--- src/rtl/line_engine_q.sv ---
// Queued Bresenham line engine writing single pixels into a DDR framebuffer over the af/wdf FIFOs.
// Optional clipping to FB_WIDTH x FB_HEIGHT when LINE_ENGINE_Q_CLIP_EN is defined.
module line_engine_q #(
  parameter int          COORD_W   = 10,
  parameter int          ROW_SHIFT = 10,
  parameter logic [30:0] FB_BASE   = 31'h0100_0000,
  parameter int          CMD_DEPTH = 4,
  parameter int          FB_WIDTH  = 800,
  parameter int          FB_HEIGHT = 600
) (
  input  logic               clk,
  input  logic               rst_n,
  input  logic               cmd_valid,
  output logic               cmd_ready,
  input  logic [COORD_W-1:0] cmd_x0,
  input  logic [COORD_W-1:0] cmd_y0,
  input  logic [COORD_W-1:0] cmd_x1,
  input  logic [COORD_W-1:0] cmd_y1,
  input  logic [31:0]        cmd_color,
  output logic               busy,
  output logic [15:0]        lines_done,
  input  logic               af_full,
  input  logic               wdf_full,
  output logic [30:0]        af_addr_din,
  output logic               af_wr_en,
  output logic [127:0]       wdf_din,
  output logic [15:0]        wdf_mask_din,
  output logic               wdf_wr_en
);
  localparam int SW = COORD_W + 2;
  localparam int AW = $clog2(CMD_DEPTH);

  typedef struct packed {
    logic [COORD_W-1:0] x0, y0, x1, y1;
    logic [31:0]        color;
  } cmd_t;

  typedef enum logic [1:0] {IDLE, SETUP, ISSUE0, ISSUE1} state_t;

  cmd_t          q [CMD_DEPTH];
  logic [AW:0]   wr_ptr, rd_ptr;
  logic          empty, full, push;
  state_t        state;
  cmd_t          cur;

  logic                 steep, yneg;
  logic signed [SW-1:0] x, y, xe, dxr, dyr, err;

  // Pointers carry an extra wrap bit so full and empty are distinguishable.
  assign empty     = (wr_ptr == rd_ptr);
  assign full      = (wr_ptr[AW] != rd_ptr[AW]) && (wr_ptr[AW-1:0] == rd_ptr[AW-1:0]);
  assign cmd_ready = !full;
  assign push      = cmd_valid && !full;
  assign busy      = !empty || (state != IDLE);

  always_ff @(posedge clk) begin
    if (push) q[wr_ptr[AW-1:0]] <= {cmd_x0, cmd_y0, cmd_x1, cmd_y1, cmd_color};
  end

  always_ff @(posedge clk or negedge rst_n) begin
    if (!rst_n) wr_ptr <= '0;
    else if (push) wr_ptr <= wr_ptr + (AW+1)'(1);
  end

  // Setup: normalise the popped command into an x-major, left-to-right line.
  logic signed [SW-1:0] ux0, uy0, ux1, uy1, adx, ady;
  logic signed [SW-1:0] sx0, sy0, sx1, sy1, bx0, by0, bx1, by1, dx_c;
  logic                 steep_c;

  always_comb begin
    ux0 = SW'(cur.x0);
    uy0 = SW'(cur.y0);
    ux1 = SW'(cur.x1);
    uy1 = SW'(cur.y1);
    adx = (ux1 >= ux0) ? ux1 - ux0 : ux0 - ux1;
    ady = (uy1 >= uy0) ? uy1 - uy0 : uy0 - uy1;
    steep_c = ady > adx;
    sx0 = steep_c ? uy0 : ux0;
    sy0 = steep_c ? ux0 : uy0;
    sx1 = steep_c ? uy1 : ux1;
    sy1 = steep_c ? ux1 : uy1;
    bx0 = sx0; by0 = sy0; bx1 = sx1; by1 = sy1;
    if (sx0 > sx1) begin
      bx0 = sx1; by0 = sy1; bx1 = sx0; by1 = sy0;
    end
    dx_c = bx1 - bx0;
  end

  // Pixel address and lane selection for the current point.
  logic signed [SW-1:0] px, py, err_n;
  logic [30:0]          pa;
  logic [2:0]           w;
  logic [15:0]          lane_m;
  logic                 clip, adv0, adv1, issuing;

  always_comb begin
    px     = steep ? y : x;
    py     = steep ? x : y;
    pa     = FB_BASE + (31'($unsigned(py)) << ROW_SHIFT) + 31'($unsigned(px));
    w      = pa[2:0];
    lane_m = ~(16'hF << {w[1:0], 2'b00});
    err_n  = err - dyr;
`ifdef LINE_ENGINE_Q_CLIP_EN
    clip = (int'($unsigned(px)) >= FB_WIDTH) || (int'($unsigned(py)) >= FB_HEIGHT);
`else
    clip = 1'b0;
`endif
  end

  // Clipped pixels step through both issue states in one cycle each, ignoring FIFO status.
  assign adv0    = (state == ISSUE0) && (clip || (!af_full && !wdf_full));
  assign adv1    = (state == ISSUE1) && (clip || !wdf_full);
  assign issuing = (state == ISSUE0) || (state == ISSUE1);

  assign af_wr_en     = adv0 && !clip;
  assign wdf_wr_en    = (adv0 || adv1) && !clip;
  assign af_addr_din  = issuing ? {pa[30:3], 3'b000} : '0;
  assign wdf_din      = issuing ? {4{cur.color}} : '0;
  assign wdf_mask_din = (state == ISSUE0) ? (w[2] ? 16'hFFFF : lane_m) :
                        (state == ISSUE1) ? (w[2] ? lane_m : 16'hFFFF) : 16'h0000;

  always_ff @(posedge clk or negedge rst_n) begin
    if (!rst_n) begin
      state      <= IDLE;
      rd_ptr     <= '0;
      cur        <= '0;
      steep      <= 1'b0;
      yneg       <= 1'b0;
      x          <= '0;
      y          <= '0;
      xe         <= '0;
      dxr        <= '0;
      dyr        <= '0;
      err        <= '0;
      lines_done <= '0;
    end else begin
      case (state)
        IDLE: if (!empty) begin
          cur    <= q[rd_ptr[AW-1:0]];
          rd_ptr <= rd_ptr + (AW+1)'(1);
          state  <= SETUP;
        end
        SETUP: begin
          steep <= steep_c;
          x     <= bx0;
          y     <= by0;
          xe    <= bx1;
          dxr   <= dx_c;
          dyr   <= (by1 >= by0) ? by1 - by0 : by0 - by1;
          yneg  <= !(by1 > by0);
          err   <= dx_c >>> 1;
          state <= ISSUE0;
        end
        ISSUE0: if (adv0) state <= ISSUE1;
        ISSUE1: if (adv1) begin
          if (x == xe) begin
            lines_done <= lines_done + 16'd1;
            state      <= IDLE;
          end else begin
            x <= x + SW'(1);
            if (err_n < 0) begin
              y   <= yneg ? y - SW'(1) : y + SW'(1);
              err <= err_n + dxr;
            end else begin
              err <= err_n;
            end
            state <= ISSUE0;
          end
        end
        default: state <= IDLE;
      endcase
    end
  end
endmodule

--- config.mk ---
export PLATFORM = ihp-sg13g2
export DESIGN_NAME = line_engine_q
export DESIGN_NICKNAME = d
export VERILOG_FILES = /design/src/rtl/line_engine_q.sv
export SDC_FILE = /design/constraint.sdc
export NUM_CORES = 1
export LEC_CHECK = 0
export BUFFER_PORTS_ARGS = -buffer_cell sg13g2_buf_4
export CAP_MARGIN = 20
export CORE_MARGIN = 24
export CORE_UTILIZATION = 50
export DETAILED_ROUTE_END_ITERATION = 8
export PLACE_DENSITY = 0.74
export SLEW_MARGIN = 20
export SYNTH_ARGS = -nofsm -noshare
export SYNTH_HDL_FRONTEND = slang
export SYNTH_SLANG_ARGS = --single-unit
--- constraint.sdc ---
create_clock -name clk -period 8.4 [get_ports clk]
set_input_delay 2.52 -clock clk [delete_from_list [all_inputs] [get_ports clk]]
set_output_delay 2.52 -clock clk [all_outputs]
set_load 0.005 [all_outputs]
== Word level (Yosys, flattened, before mapping) ==
Memory sizes are Yosys's and may differ from the RTL's. A register that Yosys moved wholly into a read port is not among the register bits.
Cells that the tools add are included.

* $lt $le $gt $ge: 7
* Multiplexer cells: 38
* Reductions and logical operators: 22
* Bitwise logic cells: 2
* Add/subtract/negate cells: 17
* Divide/modulo/power cells: 0
* Shift-type cells: 1
* Multipliers: 0
* Eq/ne operators: 12

{| class="wikitable"
|+ Operator list
! kind !! count
|-
| 2-to-1 mux 12 bit || 14
|-
| 2-to-1 mux 128 bit || 1
|-
| 2-to-1 mux 10 bit || 8
|-
| case mux 12 bit (2 select lines) || 3
|-
| 2-to-1 mux 16 bit || 4
|-
| subtractor 12 bit || 4
|-
| subtractor 10 x 10 -> 11 bit || 4
|-
| adder 26 x 12 -> 27 bit || 1
|-
| 2-to-1 mux 27 bit || 1
|-
| adder 25 x 22 -> 26 bit (first input constant) || 1
|-
| adder 12 x 2 -> 12 bit (second input constant) || 2
|-
| > comparator 12 bit || 2
|-
| >= comparator 10 bit || 2
|-
| adder 16 x 1 -> 16 bit (second input constant) || 1
|-
| NOT 16 bit || 1
|-
| left shift 4 x 4 -> 16 bit (first input constant) || 1
|-
| adder 12 bit || 1
|-
| == test 12 bit || 1
|-
| >= comparator 12 bit || 1
|-
| less-than comparator 12 x 1 -> 1 bit (second input constant) || 1
|-
| subtractor 12 x 2 -> 12 bit (second input constant) || 1
|-
| > comparator 10 bit || 1
|-
| AND reduction 3 bit || 3
|-
| 2-to-1 mux 2 bit || 4
|-
| 18 further kinds || 36
|}

* Memory bits (writable): 288
* Word-level logic and storage cells: 112
* Memory bits (read-only): 0
* Memories: 1
* Output and inout port bits: 195
* Latch bits: 0
* Register bits after elaboration: 98

{| class="wikitable"
|+ Memory list
! name !! words !! width !! read ports !! clocked after memory_dff !! write ports !! RTL line !! text
|-
| q || 4 || 72 || 1 || 1 || 1 || 40 || <nowiki>cmd_t q [CMD_DEPTH];</nowiki>
|}

== Depth between registers and ports, before layout ==
Gate-level depths: netlist of the first run.

* Word-level depth: 8
* Mapped depth: 32
* Mapped depth without buffers: 20

== Worst setup path after synthesis of the first run ==
Ideal clock, no wire load.

* Path kind: input -> output
* Start: input wdf_full
* End: output wdf_wr_en
* Stages: 4
* Data arrival time: 2.883 ns
* Slack: 2.997 ns
* Data required time: 5.880 ns
* Path through: buf_1 -> or4_1 -> buf_1 -> o21ai_1

* Cells in the longest elaborated chain, start to end: 4
* Elaborated cells on any way between the ends: 5

{| class="wikitable"
|+ Ends and longest elaborated chain
! element !! RTL line !! text
|-
| from (decl) || 23 || <nowiki>input logic wdf_full,</nowiki>
|-
| logical NOT 1 bit * || 111, 112 ||
|-
| logical AND 1 bit (2 in a row) || 111 || <nowiki>assign adv0 = (state == ISSUE0) && (clip || (!af_full && !wdf_full));</nowiki>
|-
| logical OR 1 bit * || 116 || <nowiki>assign wdf_wr_en = (adv0 || adv1) && !clip;</nowiki>
|-
| to (decl) || 28 || <nowiki>output logic wdf_wr_en</nowiki>
|}

Every way passes the cells marked *; elsewhere a longest branch is shown, timed or not.

== Worst setup path in the final report of the first run ==
* Start: input af_full
* End: output wdf_wr_en

* Cells in the longest elaborated chain, start to end: 4

{| class="wikitable"
|+ Ends and longest elaborated chain
! element !! RTL line !! text
|-
| from (decl) || 22 || <nowiki>input logic af_full,</nowiki>
|-
| logical NOT 1 bit || 111 ||
|-
| logical AND 1 bit (2 in a row) || 111 ||
|-
| logical OR 1 bit || 116 ||
|}

No other way between the ends.

==> impl_metrics.env, run 1 <==
export IMPL_rows=83
export IMPL_start_util_pct=50.7
export IMPL_startpoint_type="primary input"
export IMPL_pre_cts_ws_ps=2890
export IMPL_core_area_um2=99800
export IMPL_crit_fanout=3
export IMPL_critPathMaxStageDelay_ps=210
export IMPL_fin_ws_ps=2890
export IMPL_grt_usage_pct=10.6
export IMPL_seq_area_frac_synth_pct=43.7
export IMPL_rsz0062_at_grt="false"
export IMPL_slowest_stage="or4_1"
export IMPL_clock_sinks=452
export IMPL_crit_family="simple AND/OR/NAND/NOR gates"
export IMPL_tapCellCount=0
export IMPL_syn_area_per_cell_um2=18.1
export IMPL_gp_congestion=0.613
export IMPL_cts_hold_buf=0
export IMPL_worstMarginPinSlew_ps=779
export IMPL_cp_common_cell="buf_4"
export IMPL_antenna_cells=0
export IMPL_cts_resized=0
export IMPL_regArea_um2=22100
export IMPL_slew_headroom_pct=68.9
export IMPL_hold_class="flip-flop to flip-flop"
export IMPL_ios=272
export IMPL_grt_max_degree=17
export IMPL_drive_gt1_share_pct=11.4
export IMPL_clkLatencyLatePin_ps=360
export IMPL_max_freq_mhz=181
export IMPL_maxCapViolCount=0
export IMPL_numPortBuffers=261
export IMPL_synthTopCellsByCount="dfrbpq_1 (452), mux2_1 (437), buf_1 (316), nand2_1 (197), o21ai_1 (180)"
export IMPL_yosysMostFrequentCell="dfrbpq_1"
export IMPL_syn_area_um2=50700
export IMPL_final_setup_tns_ps=0
export IMPL_fanout_violations=1
export IMPL_numCtsBuffers=74
export IMPL_highest_layer="Metal5"
export IMPL_htree_levels=4
export IMPL_drv_slew=0
export IMPL_cts_tree="built"
export IMPL_route_metal4_wl_um=6520
export IMPL_status="finished with violations"
export IMPL_crit_buf_inv=2
export IMPL_synth_area_leader_cell="dfrbpq_1"
export IMPL_clk_pin_slew_ps=20
export IMPL_synth_area_leaders="dfrbpq_1 (44%), mux2_1 (16%), mux4_1 (6.5%)"
export IMPL_dr_wl_metal3_um=47200
export IMPL_nFillCells=4966
export IMPL_grt_pass1_wl_um=166000
export IMPL_post_cts_setup_buffer_count=0
export IMPL_ys_types=41
export IMPL_setup_violations_final=0
export IMPL_antenna_found_initial=0
export IMPL_die_area_um2=134000
export IMPL_end_kind="primary output"
export IMPL_finalCritPeriodShare_pct=65.6
export IMPL_multi_input_area_um2=24300
export IMPL_fin_skew_ps=61.2
export IMPL_hold_viol_final=0
export IMPL_dp_hpwl_um=88200
export IMPL_wl_per_cell_um=34.2
export IMPL_overflow=0
export IMPL_dominantRegCellSynth="dfrbpq_1"
export IMPL_yosysTopAreaCellShare_pct=43.7
export IMPL_hold_ws_ps=289
export IMPL_dieWidth_um=366
export IMPL_cts_root_buf="buf_16"
export IMPL_die_y_um=366
export IMPL_cp_required_ps=5880
export IMPL_vias_per_cell=6.76
export IMPL_drt_iter0_drc=1528
export IMPL_syn_inst=2791
export IMPL_ys_seq_elements=452
export IMPL_timing_critical_path_cells="buf_4 > or4_1 > o21ai_1 > buf_4"
export IMPL_clockBufferDepth=3
export IMPL_dr_pass1_iters=7
export IMPL_ys_warn_count=1
export IMPL_violations="fanout limit"
export IMPL_worst_ep_arrival_time_ps=2990
export IMPL_final_antenna_net_count=0
export IMPL_wirelength_metal2_um=56300
export IMPL_min_period_ps=5510
export IMPL_grt_pass1_vias=22100
export IMPL_route_detailed_drc=0
export IMPL_crit_type="primary input to primary output"
export IMPL_drt_total_wl_um=110000
export IMPL_nNetsFinal=3298
export IMPL_area_growth_pct=14.6
export IMPL_vias=21800
==> final cells by class <==
class | instances | area share, %
Clock buffer | 81 | 6.33
Multi-Input combinational cell | 1850 | 41.9
Sequential cell | 452 | 38.2
Clock inverter | 1 | 0.0188
Tie cell | 298 | 3.73
Inverter | 60 | 0.563
Timing Repair Buffer | 485 | 9.33
==> worst register-to-register path, delay by kind of cell (launching register included) <==
kind | cells | stage delay, ps
xor+xnor | 3 | 380
mux | 1 | 360
simple gates | 9 | 1930
flops | 1 | 240
compound gates | 7 | 1760
buf+inv | 4 | 720
==> routing by layer <==
metal | GRT usage (%) | vias to the layer above
Metal1 | - | 10700
Metal2 | 25.7 | 10200
Metal3 | 16.6 | 921
Metal4 | 0.883 | 46
Metal5 | 0.0638 | -
==> through the flow <==
| stage | utilization [%] | std cells | instance area, um2 |
|---|---|---|---|
| 2_1_floorplan | - | 3087 | 52800 |
| 3_3_place_gp | 54.4 | 3145 | 54300 |
| 3_5_place_dp | 54.4 | 3145 | 54300 |
| 4_1_cts | 58.1 | 3227 | 58000 |
| 5_1_grt | 58.1 | 3227 | 58000 |
| 6_report | 58.1 | 3227 | 58000 |
==> flip-flops by register name (all words and copies together), names as in the netlist <==
signal / cells
q: 288
cur: 72
lines_done: 16
err: 12
x: 12
y: 12
dxr: 10
dyr: 10
xe: 10
rd_ptr: 3
wr_ptr: 3
state: 2
steep: 1
yneg: 1
==> cell families (layout without fill, tap and decap cells) <==
logic type | after synthesis | in the layout | synth area share, %
AO/OA/AOI/OAI | 421 | 421 | 8.44
XOR/XNOR | 140 | 140 | 4.01
buffers and inverters | 487 | 627 | 8.30
flip-flops | 452 | 452 | 43.7
multiplexers | 523 | 523 | 22.1
other | 2 | 298 | 0.0287
AND/OR/NAND/NOR | 766 | 766 | 13.4
==> path summary, 6_finish.rpt <==
| kind | depth (start not counted) | from | to | slack [ps] |
|---|---|---|---|---|
| worst min-delay path | 2 | dxr[1]$_DFFE_PN0P_ | dxr[1]$_DFFE_PN0P_ | 290 |
| worst min register to register | 2 | dxr[1]$_DFFE_PN0P_ | dxr[1]$_DFFE_PN0P_ | 290 |
| min in group asynchronous | 1 | rst_n | xe[7]$_DFFE_PN0P_ | 2400 |
| worst max register to register | 24 | cur[32]$_DFFE_PN0P_ | dyr[2]$_DFFE_PN0P_ | 2900 |
| worst max-delay path | 4 | af_full | wdf_wr_en | 2890 |
| max in group asynchronous | 6 | rst_n | cur[20]$_DFFE_PN0P_ | 4700 |
==> layout by cell type (no fill, tap or decap), drive strengths merged, types with 17 or more instances in the layout <==
master | netlist | routed
nand3 | 97 | 97
mux4 | 86 | 86
and3 | 20 | 20
xnor2 | 77 | 77
a221oi | 44 | 44
nor2b | 36 | 36
o21ai | 180 | 180
nor4 | 25 | 25
nand2b | 43 | 43
a21o | 35 | 35
nor3 | 39 | 39
or4 | 17 | 17
nor2 | 150 | 150
inv | 60 | 61
mux2 | 437 | 437
or2 | 17 | 17
buf | 427 | 566
a22oi | 32 | 32
xor2 | 63 | 63
nand4 | 21 | 21
a21oi | 130 | 130
dfrbpq | 452 | 452
tiehi | 1 | 288
nand2 | 200 | 200
and2 | 68 | 68
Power of run 1 is left out: the tool's default activity adds up to more than one toggle a clock period on the data nets, which glitch-free logic cannot reach.
==> run 2: changes to the inputs <==
--- a/config.mk
+++ b/config.mk
@@ -5,12 +5,13 @@
 export SDC_FILE = /design/constraint.sdc
 export NUM_CORES = 1
 export LEC_CHECK = 0
+export ABC_AREA = 1
 export BUFFER_PORTS_ARGS = -buffer_cell sg13g2_buf_4
 export CAP_MARGIN = 20
 export CORE_MARGIN = 24
 export CORE_UTILIZATION = 50
 export DETAILED_ROUTE_END_ITERATION = 8
-export PLACE_DENSITY = 0.74
+export PLACE_DENSITY = 0.75
 export SLEW_MARGIN = 20
 export SYNTH_ARGS = -nofsm -noshare
 export SYNTH_HDL_FRONTEND = slang
==> constraint.sdc (replaced) <==
create_clock -name clk -period 5.17 [get_ports clk]
set_input_delay 1.551 -clock clk [delete_from_list [all_inputs] [get_ports clk]]
set_output_delay 1.551 -clock clk [all_outputs]
set_load 0.005 [all_outputs]
==> run 2 against run 1 <==
The run still ends with fanout limit unresolved. Clock skew decreased by 52 ps. Non-clock buffer count grew 99. Flip-flop and latch count unchanged. Sequential share of layout area rose by 0.98 points. Core utilization increased by 2.7 points. Critical path type is now flip-flop to flip-flop. Critical endpoint is now dyr[7]$_DFFE_PN0P_.
==> impl_metrics.env, run 2 <==
export IMPL_slew_headroom_pct=78.6
export IMPL_fanout_violations=1
export IMPL_largest_reg_flops=288
export IMPL_dp_hpwl_um=82400
export IMPL_antenna_found_initial=0
export IMPL_ys_warn_count=1
export IMPL_clk_pin_slew_ps=30
export IMPL_max_freq_mhz=209
export IMPL_startpoint_type="flip-flop"
export IMPL_r2r_cells=51
export IMPL_drv_slew=0
export IMPL_start_util_pct=51.0
export IMPL_cp_required_ps=5360
export IMPL_nNetsFinal=4068
export IMPL_syn_area_um2=47400
export IMPL_grt_pass1_vias=23400
export IMPL_yosysMostFrequentCell="nand2_1"
export IMPL_crit_family="simple AND/OR/NAND/NOR gates"
export IMPL_hold_class="flip-flop to flip-flop"
export IMPL_layout_commonest_cell="nand2_1"
export IMPL_drt_iter0_drc=1357
export IMPL_status="finished with violations"
export IMPL_numPortBuffers=261
export IMPL_vias=23300
export IMPL_slowest_stage="dfrbpq_1"
export IMPL_finalCritPeriodShare_pct=92.7
export IMPL_die_area_um2=127000
export IMPL_vias_per_cell=5.83
export IMPL_whs_path_depth=1
export IMPL_clkLatencyLatePin_ps=320
export IMPL_htree_levels=4
export IMPL_rows=80
export IMPL_dieWidth_um=356
export IMPL_min_to="lines_done[15]$_DFFE_PN0P_"
export IMPL_drt_total_wl_um=103000
export IMPL_core_area_um2=93000
export IMPL_gp_congestion=0.588
export IMPL_violations="fanout limit"
export IMPL_dominantRegCellSynth="dfrbpq_1"
export IMPL_grt_max_degree=17
export IMPL_synthTopCellsByCount="nand2_1 (640), o21ai_1 (504), dfrbpq_1 (452), inv_1 (318), buf_1 (298)"
export IMPL_pre_cts_ws_ps=216
export IMPL_cts_root_buf="buf_16"
export IMPL_area_growth_pct=19.3
export IMPL_yosysTopAreaCellShare_pct=46.7
export IMPL_final_antenna_net_count=0
export IMPL_crit_start="cur[57]$_DFFE_PN0P_"
export IMPL_ys_seq_elements=452
export IMPL_overflow=0
export IMPL_cts_hold_buf=0
export IMPL_crit_type="flip-flop to flip-flop"
export IMPL_ios=272
export IMPL_maxCapViolCount=0
export IMPL_worstReg2RegEnd="dyr[7]$_DFFE_PN0P_"
export IMPL_cp_common_cell="nand2_2"
export IMPL_hold_viol_final=0
export IMPL_hold_ws_ps=276
export IMPL_final_cell_mix="nand2_1 (635), o21ai_1 (504), dfrbpq_1 (451), inv_1 (318), buf_1 (298)"
export IMPL_antenna_cells=0
export IMPL_critPathMaxStageDelay_ps=210
export IMPL_clock_sinks=452
export IMPL_clockBufferDepth=3
export IMPL_setup_violations_final=0
export IMPL_syn_inst=3368
export IMPL_fin_ws_ps=377
export IMPL_worstHoldStart="lines_done[15]$_DFFE_PN0P_"
export IMPL_syn_area_per_cell_um2=14.1
export IMPL_numCtsBuffers=74
export IMPL_route_detailed_drc=0
export IMPL_timing_rr_start="cur[57]$_DFFE_PN0P_"
export IMPL_worstMarginPinSlew_ps=537
export IMPL_min_period_ps=4790
export IMPL_crit_buf_inv=11
export IMPL_cts_tree="built"
export IMPL_fin_skew_ps=9.04
export IMPL_end_kind="flip-flop"
export IMPL_grt_pass1_wl_um=157000
export IMPL_worst_ep_arrival_time_ps=4990
export IMPL_drive_gt1_share_pct=12.9
export IMPL_seq_area_frac_synth_pct=46.7
export IMPL_die_y_um=356
export IMPL_crit_fanout=8
export IMPL_synth_area_leaders="dfrbpq_1 (47%), nand2_1 (9.8%), o21ai_1 (9.6%)"
export IMPL_wl_per_cell_um=25.7
export IMPL_dr_pass1_iters=5
export IMPL_synth_area_leader_cell="dfrbpq_1"
export IMPL_grt_usage_pct=10.3
export IMPL_tapCellCount=0
export IMPL_ff2ff_setup_slack_ps=380
export IMPL_ys_types=38
==> run 2: worst register-to-register path, delay by kind of cell (launching register included) <==
kind / cells / stage delay, ps
compound gates: 4 / 470
xor+xnor: 2 / 280
buf+inv: 11 / 1010
flops: 1 / 210
simple gates: 34 / 2670
==> run 2: per-layer routing <==
layer	vias to the layer above	track usage, %	wire (um)	part of all wire [%]
Metal1	12100	-	-	-
Metal2	10600	24.0	50700	49
Metal3	600	17.5	47700	46
Metal4	20	0.398	4080	4.0
Metal5	-	0.0698	372	0.36
==> run 2: cell type report <==
type                       instances  area [um2]
clock buffer                      81        3670
clock inverter                     1        10.9
fill                            4937       36500
inverter                         346        1950
multi-input combinational       2235       20300
sequential                       452       22100
tie                              298        2160
timing repair buffer             584        6290
==> run 2: kinds of logic (layout without fill, tap and decap cells) <==
group | after synthesis | in the layout | synth area share (%)
xor+xnor | 119 | 119 | 3.64
flops | 452 | 452 | 46.7
mux | 4 | 4 | 0.153
compound gates | 823 | 823 | 16.8
buf+inv | 679 | 1012 | 10.4
other cells | 2 | 298 | 0.0306
simple gates | 1289 | 1289 | 22.2
==> run 2: stage by stage <==
stage,instance area [um2],utilization [%],cells,TNS [ps]
finish,56600,60.8,3997,0
global placement,52600,56.5,3885,0
CTS,56200,60.4,3967,0
detailed placement,52600,56.5,3885,0
global route,56600,60.8,3997,-115
floorplan,49600,-,3664,0
==> run 2: worst max path at each step <==
stage,cells after the start,slack [ps],endpoint
2_1_floorplan,50,1150,dyr[1]$_DFFE_PN0P_
3_3_place_gp,51,380,dyr[5]$_DFFE_PN0P_
3_5_place_dp,50,220,dyr[5]$_DFFE_PN0P_
4_1_cts,48,100,dxr[8]$_DFFE_PN0P_
5_1_grt,56,-50,dyr[5]$_DFFE_PN0P_
6_report,51,380,dyr[7]$_DFFE_PN0P_
==> run 2: repair_timing <==
action                                  in CTS  in global routing
setup buffers                                0                 30
endpoints found under the setup margin       0                 21
resized for setup                            0                 26
Power of run 2 is left out for the same reason.
==> run 3: changes to the inputs <==
--- a/config.mk
+++ b/config.mk
@@ -12,6 +12,7 @@
 export CORE_UTILIZATION = 50
 export DETAILED_ROUTE_END_ITERATION = 8
 export PLACE_DENSITY = 0.75
+export RECOVER_POWER = 50
 export SLEW_MARGIN = 20
 export SYNTH_ARGS = -nofsm -noshare
 export SYNTH_HDL_FRONTEND = slang
==> run 3 against run 2 <==
The flow still finishes with violations (fanout limit). Sequential share of layout area is essentially flat. Largest cell class unchanged. Global-route usage is the same. Via count shrank 0.13%. Critical path depth shrank 3. Core utilization shrank 0.064 points. Cell area shrank 0.11%. Register-to-register slack is essentially flat. Flip-flop and latch count is the same. Die area is the same. Cell count is the same.
==> impl_metrics.env, run 3 (synthesized netlist as in run 2, its figures left out) <==
export IMPL_dieWidth_um=356
export IMPL_nNetsFinal=4068
export IMPL_numPortBuffers=261
export IMPL_slew_headroom_pct=78.6
export IMPL_hold_class="flip-flop to flip-flop"
export IMPL_critPathMaxStageDelay_ps=210
export IMPL_grt_pass1_vias=23400
export IMPL_startpoint_type="flip-flop"
export IMPL_status="finished with violations"
export IMPL_cts_root_buf="buf_16"
export IMPL_dpl_instance_area_um2=52600
export IMPL_clock_sinks=452
export IMPL_clkLatencyLatePin_ps=330
export IMPL_core_area_um2=93000
export IMPL_fin_skew_ps=11.9
export IMPL_worstMarginPinSlew_ps=537
export IMPL_grt_usage_pct=10.3
export IMPL_slowest_stage="dfrbpq_1"
export IMPL_antenna_found_initial=0
export IMPL_finalCritPeriodShare_pct=92.9
export IMPL_grt_pass1_wl_um=157000
export IMPL_grt_max_degree=17
export IMPL_ios=272
export IMPL_placedCellCount=3885
export IMPL_htree_levels=4
export IMPL_stdcell_area_um2=56500
export IMPL_antenna_cells=0
export IMPL_die_area_um2=127000
export IMPL_setup_violations_final=0
export IMPL_fanout_violations=1
export IMPL_max_freq_mhz=208
export IMPL_cp_common_cell="nand2_2"
export IMPL_final_cell_mix="nand2_1 (635), o21ai_1 (504), dfrbpq_1 (451), inv_1 (318), buf_1 (307)"
export IMPL_drt_total_wl_um=103000
export IMPL_hold_viol_final=0
export IMPL_layout_commonest_cell="nand2_1"
export IMPL_clockBufferDepth=3
export IMPL_tapCellCount=0
export IMPL_route_detailed_drc=0
export IMPL_rows=80
export IMPL_drt_iter0_drc=1336
export IMPL_wl_per_cell_um=25.7
export IMPL_start_util_pct=51.0
export IMPL_vias=23300
export IMPL_die_y_um=356
export IMPL_overflow=0
export IMPL_vias_per_cell=5.82
export IMPL_dr_pass1_iters=5
export IMPL_crit_type="flip-flop to flip-flop"
export IMPL_clk_pin_slew_ps=30
export IMPL_cts_hold_buf=0
export IMPL_largest_reg_flops=288
export IMPL_final_antenna_net_count=0
export IMPL_cts_tree="built"
export IMPL_crit_fanout=8
export IMPL_end_kind="flip-flop"
export IMPL_drv_slew=0
export IMPL_hold_ws_ps=269
export IMPL_area_growth_pct=19.2
export IMPL_numCtsBuffers=74
export IMPL_min_period_ps=4800
export IMPL_violations="fanout limit"
export IMPL_maxCapViolCount=0
export IMPL_layout_cells_non_filler=3997
export IMPL_cp_required_ps=5380
export IMPL_gp_congestion=0.588
export IMPL_dp_hpwl_um=82400
export IMPL_drive_gt1_share_pct=12.4
export IMPL_worst_ep_arrival_time_ps=5010
run 3: cell types whose count changed in the layout (fill, tap and decap cells not counted), sizes merged:
| cell | previous run | this run |
|---|---|---|
| dlygate4sd2 | 0 | 12 |
| buf | 665 | 653 |
run 3: worst paths after layout:
check                                                start  depth (start not counted)                         end  slack [ps]
worst max register to register         cur[57]$_DFFE_PN0P_                         48          dyr[5]$_DFFE_PN0P_         370
worst min-delay path            lines_done[15]$_DFFE_PN0P_                          1  lines_done[15]$_DFFE_PN0P_         270
min in group asynchronous                            rst_n                          1   lines_done[3]$_DFFE_PN0P_        1590
worst min register to register  lines_done[15]$_DFFE_PN0P_                          1  lines_done[15]$_DFFE_PN0P_         270
max in group asynchronous                            rst_n                          5         cur[23]$_DFFE_PN0P_        2590
worst max-delay path                   cur[57]$_DFFE_PN0P_                         48          dyr[5]$_DFFE_PN0P_         370
run 3: metrics by stage:
stage | worst slack [ps] | utilization, % | TNS (ps)
6_report | 368 | 60.7 | 0
2_1_floorplan | 1150 | - | 0
3_5_place_dp | 216 | 56.5 | 0
3_3_place_gp | 376 | 56.5 | 0
4_1_cts | 103 | 60.4 | 0
5_1_grt | -52.1 | 60.7 | -115
run 3: worst max-delay path: cells and delay by family, from the launching register on:
family | cells | cell delay (ps)
AOI/OAI and AO/OA | 3 | 450
DFF | 1 | 210
xor gates and xnor gates | 1 | 140
buffers and inverters | 11 | 1150
and+or+nand+nor | 33 | 2740
run 3: area by class of cell:
type / instances / area (um2)
Timing Repair Buffer: 584 / 6230
Tie cell: 298 / 2160
Multi-Input combinational cell: 2235 / 20300
Sequential cell: 452 / 22100
Clock buffer: 81 / 3670
Fill cell: 4944 / 36500
Inverter: 346 / 1950
Clock inverter: 1 / 10.9
run 3: timing repair:
action / CTS / global route
endpoints found under the hold margin: 0 / 0
gates resized for setup: 0 / 26
setup buffers: 0 / 30
endpoints found under the setup margin: 0 / 21
run 3: routing by layer:
layer | global-route usage, % | vias to the layer above | wire [um]
Metal1 | - | 12100 | -
Metal2 | 24.0 | 10500 | 50500
Metal3 | 17.5 | 614 | 47800
Metal4 | 0.398 | 16 | 4270
Metal5 | 0.0698 | - | 256
Power of run 3 is left out for the same reason.
